===== config.mk =====
export PLATFORM = asap7
export DESIGN_NAME = rggen_bit_field_counter_flat
export DESIGN_NICKNAME = d
export VERILOG_FILES = /design/src/rtl/rggen_rtl_pkg.sv /design/src/rtl/rggen_bit_field_if.sv /design/src/rtl/rggen_counter_delta.sv /design/src/rtl/rggen_bit_field_counter.sv /design/src/flat_wrapper.sv
export SDC_FILE = /design/constraint.sdc
export NUM_CORES = 1
export LEC_CHECK = 0
export BUFFER_PORTS_ARGS = -buffer_cell BUFx2_ASAP7_75t_R
export CORE_MARGIN = 0.5
export CORE_UTILIZATION = 50
export CORNER = TC
export DETAILED_ROUTE_END_ITERATION = 16
export PLACE_DENSITY = 0.83
export SYNTH_ARGS = -nofsm -noshare
export SYNTH_HDL_FRONTEND = slang
export SYNTH_SLANG_ARGS = --single-unit

===== constraint.sdc =====
# times in ps, capacitances in fF
create_clock -name i_clk -period 473 [get_ports i_clk]
set_input_delay 23.65 -clock i_clk [delete_from_list [all_inputs] [get_ports i_clk]]
set_output_delay 23.65 -clock i_clk [all_outputs]
set_load 0.5 [all_outputs]

===== src/rtl/rggen_rtl_pkg.sv =====
// rggen_rtl_pkg: shared enums for rggen bit fields, including counter arithmetic mode.
package rggen_rtl_pkg;
  typedef enum logic {
    RGGEN_SW_ACCESS,
    RGGEN_HW_ACCESS
  } rggen_sw_hw_access;
  typedef enum logic {
    RGGEN_COUNTER_WRAP,
    RGGEN_COUNTER_SATURATE
  } rggen_counter_mode;
endpackage


===== src/rtl/rggen_bit_field_if.sv =====
// rggen_bit_field_if: SW access bundle between a register and one of its bit fields.
interface rggen_bit_field_if #(
  parameter int WIDTH = 32
);
  logic             valid;
  logic [WIDTH-1:0] read_mask;
  logic [WIDTH-1:0] write_mask;
  logic [WIDTH-1:0] write_data;
  logic [WIDTH-1:0] read_data;
  logic [WIDTH-1:0] value;
  modport register (
    output valid, read_mask, write_mask, write_data,
    input  read_data, value
  );
  modport bit_field (
    input  valid, read_mask, write_mask, write_data,
    output read_data, value
  );
endinterface


===== src/rtl/rggen_counter_delta.sv =====
// rggen_counter_delta: signed net count of enabled up lanes minus enabled down lanes.
module rggen_counter_delta #(
  parameter int EVENTS = 1,
  localparam int DW = $clog2(EVENTS + 1) + 1
)(
  input  logic                 i_count_enable,
  input  logic [EVENTS-1:0]    i_up,
  input  logic [EVENTS-1:0]    i_down,
  output logic signed [DW-1:0] o_delta
);
  always_comb begin
    o_delta = '0;
    for (int i = 0; i < EVENTS; i++)
      o_delta = o_delta + DW'(i_up[i] & i_count_enable) - DW'(i_down[i] & i_count_enable);
  end
endmodule


===== src/rtl/rggen_bit_field_counter.sv =====
// rggen_bit_field_counter: SW-accessible event counter with wrap/saturate and sticky flags.
// Define RGGEN_COUNTER_THRESHOLD_EN to build the threshold comparator and o_threshold_hit register.
module rggen_bit_field_counter
  import rggen_rtl_pkg::*;
#(
  parameter int                WIDTH             = 16,
  parameter logic [WIDTH-1:0]  INITIAL_VALUE     = '0,
  parameter int                EVENTS            = 1,
  parameter rggen_counter_mode MODE              = RGGEN_COUNTER_WRAP,
  parameter rggen_sw_hw_access PRECEDENCE_ACCESS = RGGEN_SW_ACCESS,
  parameter bit                SW_READ_CLEAR     = 1'b0
)(
  input  logic                  i_clk,
  input  logic                  i_rst_n,
  rggen_bit_field_if.bit_field  bit_field_if,
  input  logic                  i_count_enable,
  input  logic [EVENTS-1:0]     i_up,
  input  logic [EVENTS-1:0]     i_down,
  input  logic                  i_hw_clear,
  input  logic [WIDTH-1:0]      i_threshold,
  output logic [WIDTH-1:0]      o_value,
  output logic                  o_overflow,
  output logic                  o_underflow,
  output logic                  o_threshold_hit
);
  localparam int DW = $clog2(EVENTS + 1) + 1;
  // Sum is widened past WIDTH+2 when a narrow counter meets a large negative delta.
  localparam int SW = (WIDTH > DW ? WIDTH : DW) + 2;
  logic signed [DW-1:0] delta;
  logic [WIDTH-1:0] value_q, value_d, base, wr_value;
  logic [SW-1:0] sum;
  logic overflow_q, overflow_d, underflow_q, underflow_d;
  logic rd, wr, rc, use_delta, ovf, unf;
  rggen_counter_delta #(.EVENTS(EVENTS)) u_delta (
    .i_count_enable (i_count_enable),
    .i_up           (i_up),
    .i_down         (i_down),
    .o_delta        (delta)
  );
  always_comb begin
    rd = bit_field_if.valid && (|bit_field_if.read_mask);
    wr = bit_field_if.valid && (|bit_field_if.write_mask);
    rc = SW_READ_CLEAR && rd;
    wr_value = (value_q & ~bit_field_if.write_mask) | (bit_field_if.write_data & bit_field_if.write_mask);
    base = rc ? '0 : wr ? wr_value : value_q;
    use_delta = rc || !wr || (PRECEDENCE_ACCESS == RGGEN_HW_ACCESS);
    sum = {{(SW-WIDTH){1'b0}}, base} + (use_delta ? {{(SW-DW){delta[DW-1]}}, delta} : '0);
    unf = sum[SW-1];
    ovf = !sum[SW-1] && (|sum[SW-2:WIDTH]);
    value_d = i_hw_clear ? INITIAL_VALUE :
              (MODE == RGGEN_COUNTER_SATURATE && ovf) ? '1 :
              (MODE == RGGEN_COUNTER_SATURATE && unf) ? '0 : sum[WIDTH-1:0];
    overflow_d = !i_hw_clear && (ovf || (overflow_q && !(rc || wr)));
    underflow_d = !i_hw_clear && (unf || (underflow_q && !(rc || wr)));
  end
  always_ff @(posedge i_clk or negedge i_rst_n) begin
    if (!i_rst_n) begin
      value_q <= INITIAL_VALUE;
      overflow_q <= 1'b0;
      underflow_q <= 1'b0;
    end else begin
      value_q <= value_d;
      overflow_q <= overflow_d;
      underflow_q <= underflow_d;
    end
  end
  assign bit_field_if.read_data = value_q & bit_field_if.read_mask;
  assign bit_field_if.value = value_q;
  assign o_value = value_q;
  assign o_overflow = overflow_q;
  assign o_underflow = underflow_q;
`ifdef RGGEN_COUNTER_THRESHOLD_EN
  logic hit_q;
  always_ff @(posedge i_clk or negedge i_rst_n) begin
    if (!i_rst_n) hit_q <= 1'b0;
    else hit_q <= value_d >= i_threshold;
  end
  assign o_threshold_hit = hit_q;
`else
  logic unused_threshold;
  assign unused_threshold = ^i_threshold;
  assign o_threshold_hit = 1'b0;
`endif
endmodule


===== src/flat_wrapper.sv =====
// flat-port wrapper written by rule: the top's interface ports become plain ports
module rggen_bit_field_counter_flat import rggen_rtl_pkg::*;
#(
  parameter int                WIDTH             = 16,
  parameter logic [WIDTH-1:0]  INITIAL_VALUE     = '0,
  parameter int                EVENTS            = 1,
  parameter rggen_counter_mode MODE              = RGGEN_COUNTER_WRAP,
  parameter rggen_sw_hw_access PRECEDENCE_ACCESS = RGGEN_SW_ACCESS,
  parameter bit                SW_READ_CLEAR     = 1'b0
)
  (i_clk, i_rst_n, i_count_enable, i_up, i_down, i_hw_clear, i_threshold, o_value, o_overflow, o_underflow, o_threshold_hit, bit_field_if_valid, bit_field_if_read_mask, bit_field_if_write_mask, bit_field_if_write_data, bit_field_if_read_data, bit_field_if_value);
  rggen_bit_field_if #(.WIDTH(WIDTH)) bit_field_if_i ();
  input  logic i_clk;
  input  logic i_rst_n;
  input  logic i_count_enable;
  input  logic [EVENTS-1:0] i_up;
  input  logic [EVENTS-1:0] i_down;
  input  logic i_hw_clear;
  input  logic [WIDTH-1:0] i_threshold;
  output logic [WIDTH-1:0] o_value;
  output logic o_overflow;
  output logic o_underflow;
  output logic o_threshold_hit;
  input wire logic [$bits(bit_field_if_i.valid)-1:0] bit_field_if_valid;
  input wire logic [$bits(bit_field_if_i.read_mask)-1:0] bit_field_if_read_mask;
  input wire logic [$bits(bit_field_if_i.write_mask)-1:0] bit_field_if_write_mask;
  input wire logic [$bits(bit_field_if_i.write_data)-1:0] bit_field_if_write_data;
  output wire logic [$bits(bit_field_if_i.read_data)-1:0] bit_field_if_read_data;
  output wire logic [$bits(bit_field_if_i.value)-1:0] bit_field_if_value;
  assign bit_field_if_i.valid = bit_field_if_valid;
  assign bit_field_if_i.read_mask = bit_field_if_read_mask;
  assign bit_field_if_i.write_mask = bit_field_if_write_mask;
  assign bit_field_if_i.write_data = bit_field_if_write_data;
  assign bit_field_if_read_data = bit_field_if_i.read_data;
  assign bit_field_if_value = bit_field_if_i.value;
  rggen_bit_field_counter #(.WIDTH(WIDTH), .INITIAL_VALUE(INITIAL_VALUE), .EVENTS(EVENTS), .MODE(MODE), .PRECEDENCE_ACCESS(PRECEDENCE_ACCESS), .SW_READ_CLEAR(SW_READ_CLEAR)) u_core (.i_clk(i_clk), .i_rst_n(i_rst_n), .bit_field_if(bit_field_if_i), .i_count_enable(i_count_enable), .i_up(i_up), .i_down(i_down), .i_hw_clear(i_hw_clear), .i_threshold(i_threshold), .o_value(o_value), .o_overflow(o_overflow), .o_underflow(o_underflow), .o_threshold_hit(o_threshold_hit));
endmodule

# After elaboration in Yosys (flattened, before gate mapping)
# Cells that the tools add are included.
[totals]
ff_bits = 18
inputBits = 71
output_inout_bits = 51
wordCells = 27
[classes]
add_sub_neg = 2
muxes = 3
bitwise_logic = 7
n_reduce_logical = 12
[op_table]
columns = ["operator", "count"]
rows = [
  ["16-bit AND", 3],
  ["16-bit two-way mux", 2],
  ["16-bit by 18-bit adder with 18-bit output", 1],
  ["18-bit two-way mux", 1],
  ["16-bit NOT", 1],
  ["16-bit OR", 1],
  ["16-bit OR reduction", 1],
  ["1-bit logical AND", 6],
  ["1-bit zero test", 3],
  ["1-bit AND", 2],
  ["1-bit logical OR", 2],
  ["2-bit by 1-bit subtractor with 2-bit output", 1],
]

# Longest topological paths before layout
# Gate-level depths: netlist of the first run.
[logic_depth]
ltp_word = 9
mapped_depth = 14
ltp_nobuf = 12

# By module
# Synthesis of the first run repeated with hierarchy kept, for this count alone.
[unflattened]
hier_cells = 326
area_unflattened_um2 = 35.954
[by_module_without_submodules]
columns = ["module", "n_inst", "cells_each", "area_each_um2", "seq_area_each_um2"]
rows = [
  ["rggen_bit_field_counter", 1, 322, 35.502, 6.823],
  ["rggen_counter_delta", 1, 4, 0.452, 0.000],
]

# Worst setup path before layout of the first run
# OpenSTA, ideal clock, no wires.
[synth_timing]
path_type = "in2reg"
start = "in bit_field_if_write_mask[13]"
end = "reg u_core.value_q[12], in the netlist u_core.bit_field_if.value[12]"
setup_ps = 18.8
arrival_time_ps = 395.2
t_required_ps = 454.2
slack_ps = 59.0
cell_stages = 14
path_buffers = 2
cell_sequence = "OR4x1 > NOR2x1 > AO21x1 > BUFx3 > AND2x4 > INVx2 > BUFx3 > FAx1 > OA211x2 > AO22x1 > AO21x1 > AO21x1 > XOR2x2 > AND2x2"
[synth_via]
elab_chain_cells = 5
word_cells_on_any_way = 6
cone_classes = "1 x add/sub; 3 x mux; 2 x reduce/logical"
[synth_rtl]
columns = ["element", "line", "source"]
rows = [
  ["start: declaration", "flat_wrapper.sv:26", "input wire logic [$bits(bit_field_if_i.write_mask)-1:0] bit_field_if_write_mask;"],
  ["16-bit OR reduction *", "rggen_bit_field_counter.sv:42", "wr = bit_field_if.valid && (|bit_field_if.write_mask);"],
  ["1-bit logical AND *", "rggen_bit_field_counter.sv:42", ""],
  ["16-bit two-way mux / 18-bit two-way mux (equally long branches)", "rggen_bit_field_counter.sv:45, rggen_bit_field_counter.sv:47", ""],
  ["16-bit by 18-bit adder with 18-bit output *", "rggen_bit_field_counter.sv:47", "sum = {{(SW-WIDTH){1'b0}}, base} + (use_delta ? {{(SW-DW){delta[DW-1]}}, delta} : '0);"],
  ["16-bit two-way mux *", "rggen_bit_field_counter.sv:50", "value_d = i_hw_clear ? INITIAL_VALUE :"],
  ["net u_core.value_d[12]", "rggen_bit_field_counter.sv:30", "logic [WIDTH-1:0] value_q, value_d, base, wr_value;"],
  ["end signal: assignment", "rggen_bit_field_counter.sv:62", "value_q <= value_d;"],
  ["end: declaration", "rggen_bit_field_counter.sv:30", ""],
]
# The timed path passes the listed nets; every way through them passes the cells marked *.

# Final worst setup path of the first run
[layout_timing]
start = "in bit_field_if_write_mask[1]"
end = "reg u_core.value_q[14], in the netlist u_core.bit_field_if.value[14]"
[layout_via]
elab_chain_cells = 6
word_cells_on_any_way = 10
cone_classes = "1 x add/sub; 3 x mux; 4 x bitwise; 2 x reduce/logical"
[layout_rtl]
columns = ["element", "line"]
rows = [
  ["parallel branches: the longest is 4 deep, another holds 16-bit OR reduction", "--"],
  ["16-bit by 18-bit adder with 18-bit output *", "rggen_bit_field_counter.sv:47"],
  ["16-bit two-way mux *", "rggen_bit_field_counter.sv:50"],
  ["net u_core.value_d[14]", "rggen_bit_field_counter.sv:30"],
]
# Mark *: on every way through the listed nets, which the timed path passes.

==> flow_metrics.env, run 1 <==
export IMPL_ios=122
export IMPL_power_frac_seq_pct=27.0
export IMPL_clk_pin_slew_ps=31
export IMPL_r2r_end="u_core.bit_field_if.value[15]$_DFF_PN0_"
export IMPL_grt_overflow_total=0
export IMPL_hold_viol_final=0
export IMPL_clk_latency_ps=47
export IMPL_gp_congestion=0.593
export IMPL_post_cts_setup_buffer_count=0
export IMPL_regArea_um2=6.82
export IMPL_drive_above_1_share_pct=53.1
export IMPL_maxSlewViolCount=0
export IMPL_yosysTopAreaCell="DFFASRHQNx1"
export IMPL_die_area_um2=87.1
export IMPL_numCtsBuffers=3
export IMPL_power_density_nw_per_um2=3540
export IMPL_relSlewSlack_pct=59.1
export IMPL_wl_per_cell_um=1.76
export IMPL_crit_arrival_ps=437
export IMPL_vias_per_cell=6.75
export IMPL_fp_row_count=30
export IMPL_p_leak_uw=0.0354
export IMPL_area_growth_pct=25.3
export IMPL_synth_avg_cell_area_um2=0.111
export IMPL_ant_nets=0
export IMPL_drv_cap=0
export IMPL_diodes=0
export IMPL_status="completed"
export IMPL_clock_root_buffer="BUFx2"
export IMPL_synth_async_reset_ratio_pct=100
export IMPL_die_w_um=9.33
export IMPL_end_kind="flop"
export IMPL_setup_worst_path_class="input port to flop"
export IMPL_portBuffers=104
export IMPL_pwr_share_clk_pct=13.8
export IMPL_grt_first_pass_wirelength_mm=1.36
export IMPL_finalCritPeriodShare_pct=83.3
export IMPL_synth_top_area_share_pct=19.7
export IMPL_clock_path_buffers=2
export IMPL_post_route_drc_count=0
export IMPL_max_freq_mhz=2540
export IMPL_ys_ff_latch=18
export IMPL_grt_start_max_net_pins=20
export IMPL_critPathRequiredTime_ps=516
export IMPL_r2r_slack_ps=95
export IMPL_whs_ps=0.679
export IMPL_ys_flop_type="DFFASRHQNx1"
export IMPL_cts_resized=0
export IMPL_fillers=392
export IMPL_vias=3225
export IMPL_finalWirelength_um=842
export IMPL_die_height_um=9.33
export IMPL_wl_m4_um=113
export IMPL_synthesis_area_um2=34.7
export IMPL_ir_drop_v=0.000995
export IMPL_critPathLaunchType="input port"
export IMPL_nets=492
export IMPL_wl_m2_um=275
export IMPL_rsz0062_at_grt="no"
export IMPL_internal_power_uw=93.1
export IMPL_hold_class="input port to async pin"
export IMPL_drt_iter0_markers=82
export IMPL_multi_input_area_um2=23.9
export IMPL_yosys_top_cells_area="DFFASRHQNx1, AND2x2, AO21x1"
export IMPL_start_util_pct=51.9
export IMPL_fin_setup_tns_ps=0
export IMPL_combPwrFrac_pct=59.3
export IMPL_cts_sinks=18
export IMPL_grt_usage_pct=12.0
export IMPL_crit_path_max_fanout=8
export IMPL_core_um2=66.9
export IMPL_reg2reg_depth=9
export IMPL_synth_cell_types=39
export IMPL_yosysWarnings=1
export IMPL_clock_skew_ps=4.03
export IMPL_grt_pass1_vias=3124
export IMPL_r2r_start="u_core.bit_field_if.value[7]$_DFF_PN0_"
export IMPL_dp_hpwl_um=673
export IMPL_switching_power_uw=60.7
export IMPL_htreeDepth=1
export IMPL_switching_share_pct=39.5
export IMPL_cts_tree="built"
export IMPL_syn_inst=314
export IMPL_setup_viol=0
export IMPL_post_route_min_period_ps=394
export IMPL_worstMarginPinSlew_ps=131
export IMPL_synth_seq_area_share_pct=19.7
export IMPL_dr_wl_m3_um=406
export IMPL_firstDrtPassIters=4
[layout make-up]
type	instances	share of cell area, %
Multi-Input combinational cell	227	54.9
Timing Repair Buffer	113	19.1
Sequential cell	18	15.7
Tap cell	60	4.02
Inverter	38	3.85
Tie cell	19	1.91
Clock buffer	3	0.503
[power groups by stage]
| stage | registers [uW] | logic (uW) | clock network (uW) |
|---|---|---|---|
| 2_1_floorplan | 41.7 | 68.2 | 0 |
| 3_3_place_gp | 42.3 | 89.0 | 0 |
| 3_5_place_dp | 42.5 | 90.2 | 0 |
| 4_1_cts | 41.4 | 91.1 | 21.5 |
| 5_1_grt | 41.8 | 95.3 | 22.8 |
| 6_report | 41.5 | 91.2 | 21.2 |
[metrics by stage]
step                      instances  total power [uW]  utilization [%]  instance area (um2)  setup WS, ps
final                           478               154             65.0                 43.5          79.1
after CTS                       478               154             65.0                 43.5          84.0
after global placement          471               131             64.2                 43.0          34.2
after floorplan                 331               110                -                 35.5          59.0
after global routing            478               160             65.0                 43.5          70.9
after detailed placement        471               133             64.2                 43.0          33.0
[cell usage in the layout (no fill, tap or decap), types with 5 or more instances in the layout]
cell / Yosys / routed
XOR2x2: 7 / 7
OR2x2: 6 / 6
OR4x1: 5 / 5
OR3x1: 14 / 14
BUFx2: 25 / 111
AO221x1: 6 / 6
BUFx3: 3 / 5
DFFASRHQNx1: 18 / 18
NAND2x1: 23 / 23
AND2x2: 40 / 40
OA211x2: 17 / 17
AO21x1: 23 / 23
NOR2x1: 9 / 9
XNOR2x2: 12 / 12
INVx1: 37 / 37
AND4x1: 7 / 7
OA21x2: 16 / 16
AND3x1: 15 / 15
TIEHIx1: 1 / 18
[worst max-delay path by stage]
stage,start,to,slack [ps],cells past startpoint
floorplan,bit_field_if_write_mask[13],u_core.bit_field_if.value[12]$_DFF_PN0_,59,14
global placement,bit_field_if_write_mask[1],u_core.bit_field_if.value[14]$_DFF_PN0_,34,13
detailed placement,bit_field_if_write_mask[1],u_core.bit_field_if.value[14]$_DFF_PN0_,33,13
CTS,bit_field_if_write_mask[1],u_core.bit_field_if.value[14]$_DFF_PN0_,84,13
global route,bit_field_if_write_mask[1],u_core.bit_field_if.value[14]$_DFF_PN0_,71,13
finish,bit_field_if_write_mask[1],u_core.bit_field_if.value[14]$_DFF_PN0_,79,13
[cells in the mapped netlist, types with 2 or more instances]
cell type    count
OR4x1            5
XOR2x2           7
XNOR2x2         12
NAND2x1         23
OR3x1           14
DFFASRHQNx1     18
NOR2x1           9
OA21x2          16
AOI211x1         2
OR2x2            6
BUFx2           25
BUFx3            3
INVx1           37
AND3x1          15
NOR3x1           2
OA211x2         17
AO221x1          6
AND2x2          40
OAI21x1          3
AND4x1           7
AOI21x1          4
AO32x1           3
AO21x1          23
AND5x1           2
[cells by family after synthesis]
logic type | count (synthesis) | synth area share [%]
and+or+nand+nor | 129 | 34.6
other | 2 | 0.252
adders and majority gates | 1 | 0.588
buffers and inverters | 67 | 11.3
xor gates and xnor gates | 19 | 8.78
AOI/OAI and AO/OA | 78 | 24.9
DFF | 18 | 19.7
[routing by layer]
| layer | global-route usage, % | vias up | share of wire, % |
|---|---|---|---|
| M2 | 26.6 | 1643 | 33 |
| M1 | - | 1246 | - |
| M3 | 24.9 | 273 | 48 |
| M4 | 2.63 | 63 | 13 |
| M6 | 0 | 0 | 0 |
| M5 | 4.36 | 0 | 5.3 |
| M7 | 0 | - | 0 |
[repair_timing]
item                                   CTS  global route
endpoints found under the hold margin   19             0
setup endpoints to repair                0             0
hold buffers                             4             0
[critical path, stage by stage]
cell and delay, ps:
BUFx2 19, OR4x1 50, NOR2x2 25, AO21x1 45, AND3x1 40, INVx1 15, FAx1 35, OA211x2 34
AO22x1 32, AO21x1 29, AOI211x1 25, OA211x2 37, AO21x1 23
[flip-flops by register name, indices dropped and copies added, names as in the netlist]
name	count
u_core.o_underflow	1
u_core.bit_field_if.value	16
u_core.o_overflow	1
Note: power is estimated with default switching activity, not from simulation.
==> run 2: changes to the inputs <==
- clock period: 473 -> 400 ps (I/O delays scaled with it)
==> run 2 against run 1 <==
Power rose by 28%; sequential cell count did not move; register-to-register slack got worse by 60 ps; utilization rose by 2.8 points; first-iteration DRC count fell by 17%; global-route usage rose by 0.31 points; final area rose by 4.3%; critical path depth fell by 4; combinational power rose by 24%; critical path type is now flop to flop; critical endpoint is now u_core.bit_field_if.value[12]$_DFF_PN0_; highest routed layer unchanged.
==> flow_metrics.env, run 2 (same netlist as run 1, synthesis figures left out) <==
export IMPL_die_height_um=9.33
export IMPL_rsz0062_at_grt="no"
export IMPL_wl_per_cell_um=1.79
export IMPL_grt_overflow_total=0
export IMPL_ios=122
export IMPL_fp_row_count=30
export IMPL_drt_iter0_markers=68
export IMPL_start_util_pct=51.9
export IMPL_clock_skew_ps=2.61
export IMPL_portBuffers=104
export IMPL_vias=3425
export IMPL_finalPower_uw=198
export IMPL_power_density_nw_per_um2=4350
export IMPL_critPathRequiredTime_ps=434
export IMPL_numCtsBuffers=3
export IMPL_cp_top_family="compound AO/OA/AOI/OAI gates"
export IMPL_die_area_um2=87.1
export IMPL_grt_first_pass_wirelength_mm=1.39
export IMPL_wl_m2_um=305
export IMPL_finalWirelength_um=888
export IMPL_holdCritStartpoint="i_hw_clear"
export IMPL_layout_commonest_cell="BUFx2"
export IMPL_clock_path_buffers=2
export IMPL_clock_root_buffer="BUFx2"
export IMPL_r2r_slack_ps=35
export IMPL_r2r_end="u_core.bit_field_if.value[12]$_DFF_PN0_"
export IMPL_clk_pin_slew_ps=38
export IMPL_finalCritPeriodShare_pct=91.2
export IMPL_grt_usage_pct=12.4
export IMPL_htreeDepth=1
export IMPL_crit_path_cell_trace="INVx1 > OR2x2 > AO221x1 > OA211x2 > AO22x2 > AO21x1 > AO21x1 > XOR2x2 > AND2x2"
export IMPL_fin_setup_tns_ps=0
export IMPL_grt_start_max_net_pins=20
export IMPL_hold_depth=3
export IMPL_nets=509
export IMPL_area_growth_pct=30.7
export IMPL_crit_path_max_fanout=5
export IMPL_largest_reg_flops=16
export IMPL_regArea_um2=6.82
export IMPL_worstMarginPinSlew_ps=137
export IMPL_post_route_drc_count=0
export IMPL_post_cts_setup_buffer_count=0
export IMPL_gp_congestion=0.594
export IMPL_ir_drop_v=0.00142
export IMPL_end_kind="flop"
export IMPL_dr_wl_m3_um=428
export IMPL_crit_arrival_ps=399
export IMPL_relSlewSlack_pct=57.3
export IMPL_cp_slowest_cell="DFFASRHQNx1"
export IMPL_multi_input_area_um2=24.0
export IMPL_cts_tree="built"
export IMPL_firstDrtPassIters=4
export IMPL_critPathLaunchType="flop"
export IMPL_diodes=0
export IMPL_reg2reg_depth=9
export IMPL_cts_resized=0
export IMPL_core_um2=66.9
export IMPL_die_w_um=9.33
export IMPL_post_route_min_period_ps=365
export IMPL_clk_latency_ps=48
export IMPL_grt_pass1_vias=3185
export IMPL_hold_class="input port to flop"
export IMPL_whs_endpoint="u_core.bit_field_if.value[8]$_DFF_PN0_"
export IMPL_crit_top_cell="AO21x1"
export IMPL_cts_sinks=18
export IMPL_max_freq_mhz=2740
export IMPL_final_cell_mix="BUFx2, AND2x2, INVx1, AO21x1, NAND2x1"
export IMPL_critical_path_max_stage_delay_ps=78
export IMPL_status="completed"
export IMPL_cts_hold_buf=3
export IMPL_p_leak_uw=0.0389
export IMPL_setup_worst_path_class="flop to flop"
export IMPL_setup_viol=0
export IMPL_ant_nets=0
export IMPL_crit_buf_inv=1
export IMPL_dp_hpwl_um=714
export IMPL_fillers=389
export IMPL_r2r_start="u_core.bit_field_if.value[2]$_DFF_PN0_"
export IMPL_wl_m4_um=114
export IMPL_vias_per_cell=6.91
export IMPL_hold_viol_final=0
export IMPL_maxSlewViolCount=0
export IMPL_drive_above_1_share_pct=55.5
export IMPL_drv_cap=0
==> run 2: changes by cell type in the layout (fill, tap and decap cells not counted), sizes merged <==
| cell | delta |
|---|---|
| BUF | +18 |
==> run 2: report_power, final <==
group          internal [uW]  total (uW)  switching (uW)
registers               43.3        48.7            5.38
logic                   62.4         113            50.6
clock network           16.1        35.9            19.8
total                    122         198            75.7
==> run 2: layout make-up <==
cell class	instances	area share (%)
Multi-Input combinational cell	227	52.8
Timing Repair Buffer	130	21.9
Sequential cell	18	15.0
Tap cell	60	3.86
Inverter	38	3.70
Tie cell	19	1.83
Clock buffer	4	0.868
==> run 2: how the worst max path moves through the flow <==
stage | end | slack, ps | cells past startpoint | start
2_1_floorplan | u_core.bit_field_if.value[14]$_DFF_PN0_ | 2 | 14 | bit_field_if_write_mask[6]
3_3_place_gp | u_core.bit_field_if.value[14]$_DFF_PN0_ | 12 | 13 | bit_field_if_write_mask[6]
4_1_cts | u_core.bit_field_if.value[12]$_DFF_PN0_ | 38 | 9 | u_core.bit_field_if.value[2]$_DFF_PN0_
3_5_place_dp | u_core.bit_field_if.value[14]$_DFF_PN0_ | 6 | 13 | bit_field_if_write_mask[6]
6_report | u_core.bit_field_if.value[12]$_DFF_PN0_ | 35 | 9 | u_core.bit_field_if.value[2]$_DFF_PN0_
5_1_grt | u_core.bit_field_if.value[12]$_DFF_PN0_ | 28 | 9 | u_core.bit_field_if.value[2]$_DFF_PN0_
==> run 2: stage by stage <==
stage	cell area, um2	worst slack (ps)	hold WS (ps)	std cells	utilization, %
after global placement	44.8	12.0	36.1	489	66.9
after detailed placement	44.8	6.11	35.5	489	66.9
after floorplan	35.6	2.21	-1.16	331	-
after global routing	45.4	27.7	3.77	496	67.8
after CTS	45.4	37.6	5.38	496	67.8
final	45.4	35.4	4.98	496	67.8
==> run 2: routing by layer <==
layer  part of all wire, %  global-route usage [%]
M7                       0                       0
M3                      48                    25.1
M5                     4.4                    4.21
M6                       0                       0
M4                      13                    2.49
M2                      34                    28.2
==> run 2: tightest hold or removal path: stages <==
cell and delay (ps):
BUFx2 13, BUFx2 25, NOR2x1 16
==> run 3: changes to the inputs <==
- CORE_UTILIZATION: 50 -> 54
- CTS_BUF_LIST: not set -> BUFx2_ASAP7_75t_R BUFx4_ASAP7_75t_R BUFx8_ASAP7_75t_R
- PLACE_DENSITY: 0.83 -> 0.89
- clock period: 400 -> 450 ps (I/O delays scaled with it)
==> run 3 against run 2 <==
Critical endpoint is now u_core.bit_field_if.value[15]$_DFF_PN0_; register-to-register slack improved by 39 ps; global-route usage rose by 0.11 points; power fell by 14%; largest cell class unchanged; die area down 6.6%; final area down 3.5%; critical path depth is the same; highest routed layer unchanged.
==> flow_metrics.env, run 3 (same netlist as run 1, synthesis figures left out) <==
export IMPL_diodes=0
export IMPL_die_w_um=9.02
export IMPL_wl_per_cell_um=1.70
export IMPL_ir_drop_v=0.00131
export IMPL_p_leak_uw=0.0360
export IMPL_wl_m4_um=111
export IMPL_dp_cells=471
export IMPL_final_cell_mix="BUFx2, AND2x2, INVx1, AO21x1, NAND2x1"
export IMPL_largest_reg_flops=16
export IMPL_clock_path_buffers=2
export IMPL_htreeDepth=1
export IMPL_fin_setup_tns_ps=0
export IMPL_clk_pin_slew_ps=33
export IMPL_crit_path_max_fanout=7
export IMPL_cts_resized=0
export IMPL_setup_viol=0
export IMPL_worstMarginPinSlew_ps=133
export IMPL_fin_cells=478
export IMPL_grt_overflow_total=0
export IMPL_relSlewSlack_pct=58.4
export IMPL_crit_path_cell_trace="INVx1 > OR3x1 > AO21x1 > OA211x2 > AND3x1 > OA211x2 > AOI21x1 > AND5x1 > OR4x2"
export IMPL_die_area_um2=81.3
export IMPL_die_height_um=9.02
export IMPL_grt_start_max_net_pins=20
export IMPL_firstDrtPassIters=3
export IMPL_post_route_min_period_ps=376
export IMPL_clk_latency_ps=46
export IMPL_vias_per_cell=6.86
export IMPL_grt_first_pass_wirelength_mm=1.30
export IMPL_nets=493
export IMPL_maxSlewViolCount=0
export IMPL_start_util_pct=55.9
export IMPL_drive_above_1_share_pct=53.3
export IMPL_power_density_nw_per_um2=3870
export IMPL_wl_m2_um=268
export IMPL_cp_slowest_cell="DFFASRHQNx1"
export IMPL_cts_sinks=18
export IMPL_grt_usage_pct=12.5
export IMPL_critPathLaunchType="flop"
export IMPL_worst_slack_ps=74.5
export IMPL_startpoint="u_core.bit_field_if.value[7]$_DFF_PN0_"
export IMPL_hold_viol_final=0
export IMPL_rsz0062_at_grt="no"
export IMPL_critPathRequiredTime_ps=482
export IMPL_max_freq_mhz=2660
export IMPL_clock_skew_ps=3.56
export IMPL_crit_arrival_ps=407
export IMPL_status="completed"
export IMPL_dp_worst_setup_slack_ps=38.3
export IMPL_post_route_drc_count=0
export IMPL_fillers=363
export IMPL_drt_iter0_markers=95
export IMPL_finalWirelength_um=812
export IMPL_regArea_um2=6.82
export IMPL_end_kind="flop"
export IMPL_numCtsBuffers=3
export IMPL_stdcell_area_um2=43.8
export IMPL_cts_tree="built"
export IMPL_area_growth_pct=26.1
export IMPL_grt_pass1_vias=2979
export IMPL_gp_congestion=0.573
export IMPL_ant_nets=0
export IMPL_vias=3281
export IMPL_critical_path_max_stage_delay_ps=66
export IMPL_dp_hpwl_um=653
export IMPL_setup_worst_path_class="flop to flop"
export IMPL_multi_input_area_um2=23.9
export IMPL_core_um2=62.2
export IMPL_fin_util_pct=70.4
export IMPL_hold_class="input port to flop"
export IMPL_clock_root_buffer="BUFx2"
export IMPL_dpl_instance_area_um2=43.2
export IMPL_portBuffers=104
export IMPL_r2r_start="u_core.bit_field_if.value[7]$_DFF_PN0_"
export IMPL_holdCritStartpoint="i_hw_clear"
export IMPL_ios=122
export IMPL_layout_commonest_cell="BUFx2"
export IMPL_crit_top_cell="OA211x2"
export IMPL_finalCritPeriodShare_pct=83.5
export IMPL_drv_cap=0
export IMPL_fp_row_count=29
export IMPL_dr_wl_m3_um=394
-- run 3: cell count changes in the layout (fill, tap and decap cells not counted) --
cell / change
NOR2x2: -1
BUFx6f: -1
BUFx3: -15
AO22x1: +1
AO22x2: -1
NOR2x1: +1
-- run 3: path summary, 6_finish.rpt --
| path | endpoint | slack [ps] | cells past startpoint |
|---|---|---|---|
| worst max-delay path | u_core.bit_field_if.value[15]$_DFF_PN0_ | 74 | 9 |
| worst min-delay path | u_core.bit_field_if.value[8]$_DFF_PN0_ | 11 | 3 |
| worst max register to register | u_core.bit_field_if.value[15]$_DFF_PN0_ | 74 | 9 |
| worst min register to register | u_core.o_overflow$_DFF_PN0_ | 71 | 2 |
| max in group asynchronous | u_core.bit_field_if.value[1]$_DFF_PN0_ | 413 | 3 |
| min in group asynchronous | u_core.bit_field_if.value[9]$_DFF_PN0_ | 13 | 3 |
-- run 3: worst max-delay path, delay by kind of cell (launching register included) --
kind / cells / cell delay, ps
AOI/OAI and AO/OA: 4 / 140
and+or+nand+nor: 4 / 127
DFF: 1 / 66
buffers and inverters: 1 / 25
-- run 3: layer usage --
layer / vias to the layer above / global-route usage (%) / share of wire (%)
M7: - / 0 / 0
M6: 0 / 0 / 0
M5: 0 / 3.54 / 4.7
M4: 63 / 1.99 / 14
M3: 289 / 25.8 / 49
M2: 1680 / 29.0 / 33
M1: 1249 / - / -
-- run 3: layout make-up --
class	count	area share (%)
clock buffers	4	0.899
multi-input cells	227	54.6
repair buffers	114	19.3
well taps	58	3.86
inverters	38	3.83
flip-flops and latches	18	15.6
tie cells	19	1.90
-- run 3: per-stage QoR --
stage / hold WS (ps) / total power (uW)
2_1_floorplan: 1.34 / 115
3_5_place_dp: 38.5 / 140
3_3_place_gp: 37.6 / 138
5_1_grt: 9.14 / 176
6_report: 10.6 / 169
4_1_cts: 9.21 / 170
-- run 3: power by group --
part           switching [uW]  internal (uW)
registers                5.05           38.5
clock network            15.4           14.3
logic                    43.4           52.5
total                    63.9            105
-- run 3: repair_timing --
| item | in CTS | in global routing |
|---|---|---|
| hold buffers | 3 | 0 |
| endpoints found under the hold margin | 19 | 0 |
| setup buffers | 0 | 0 |
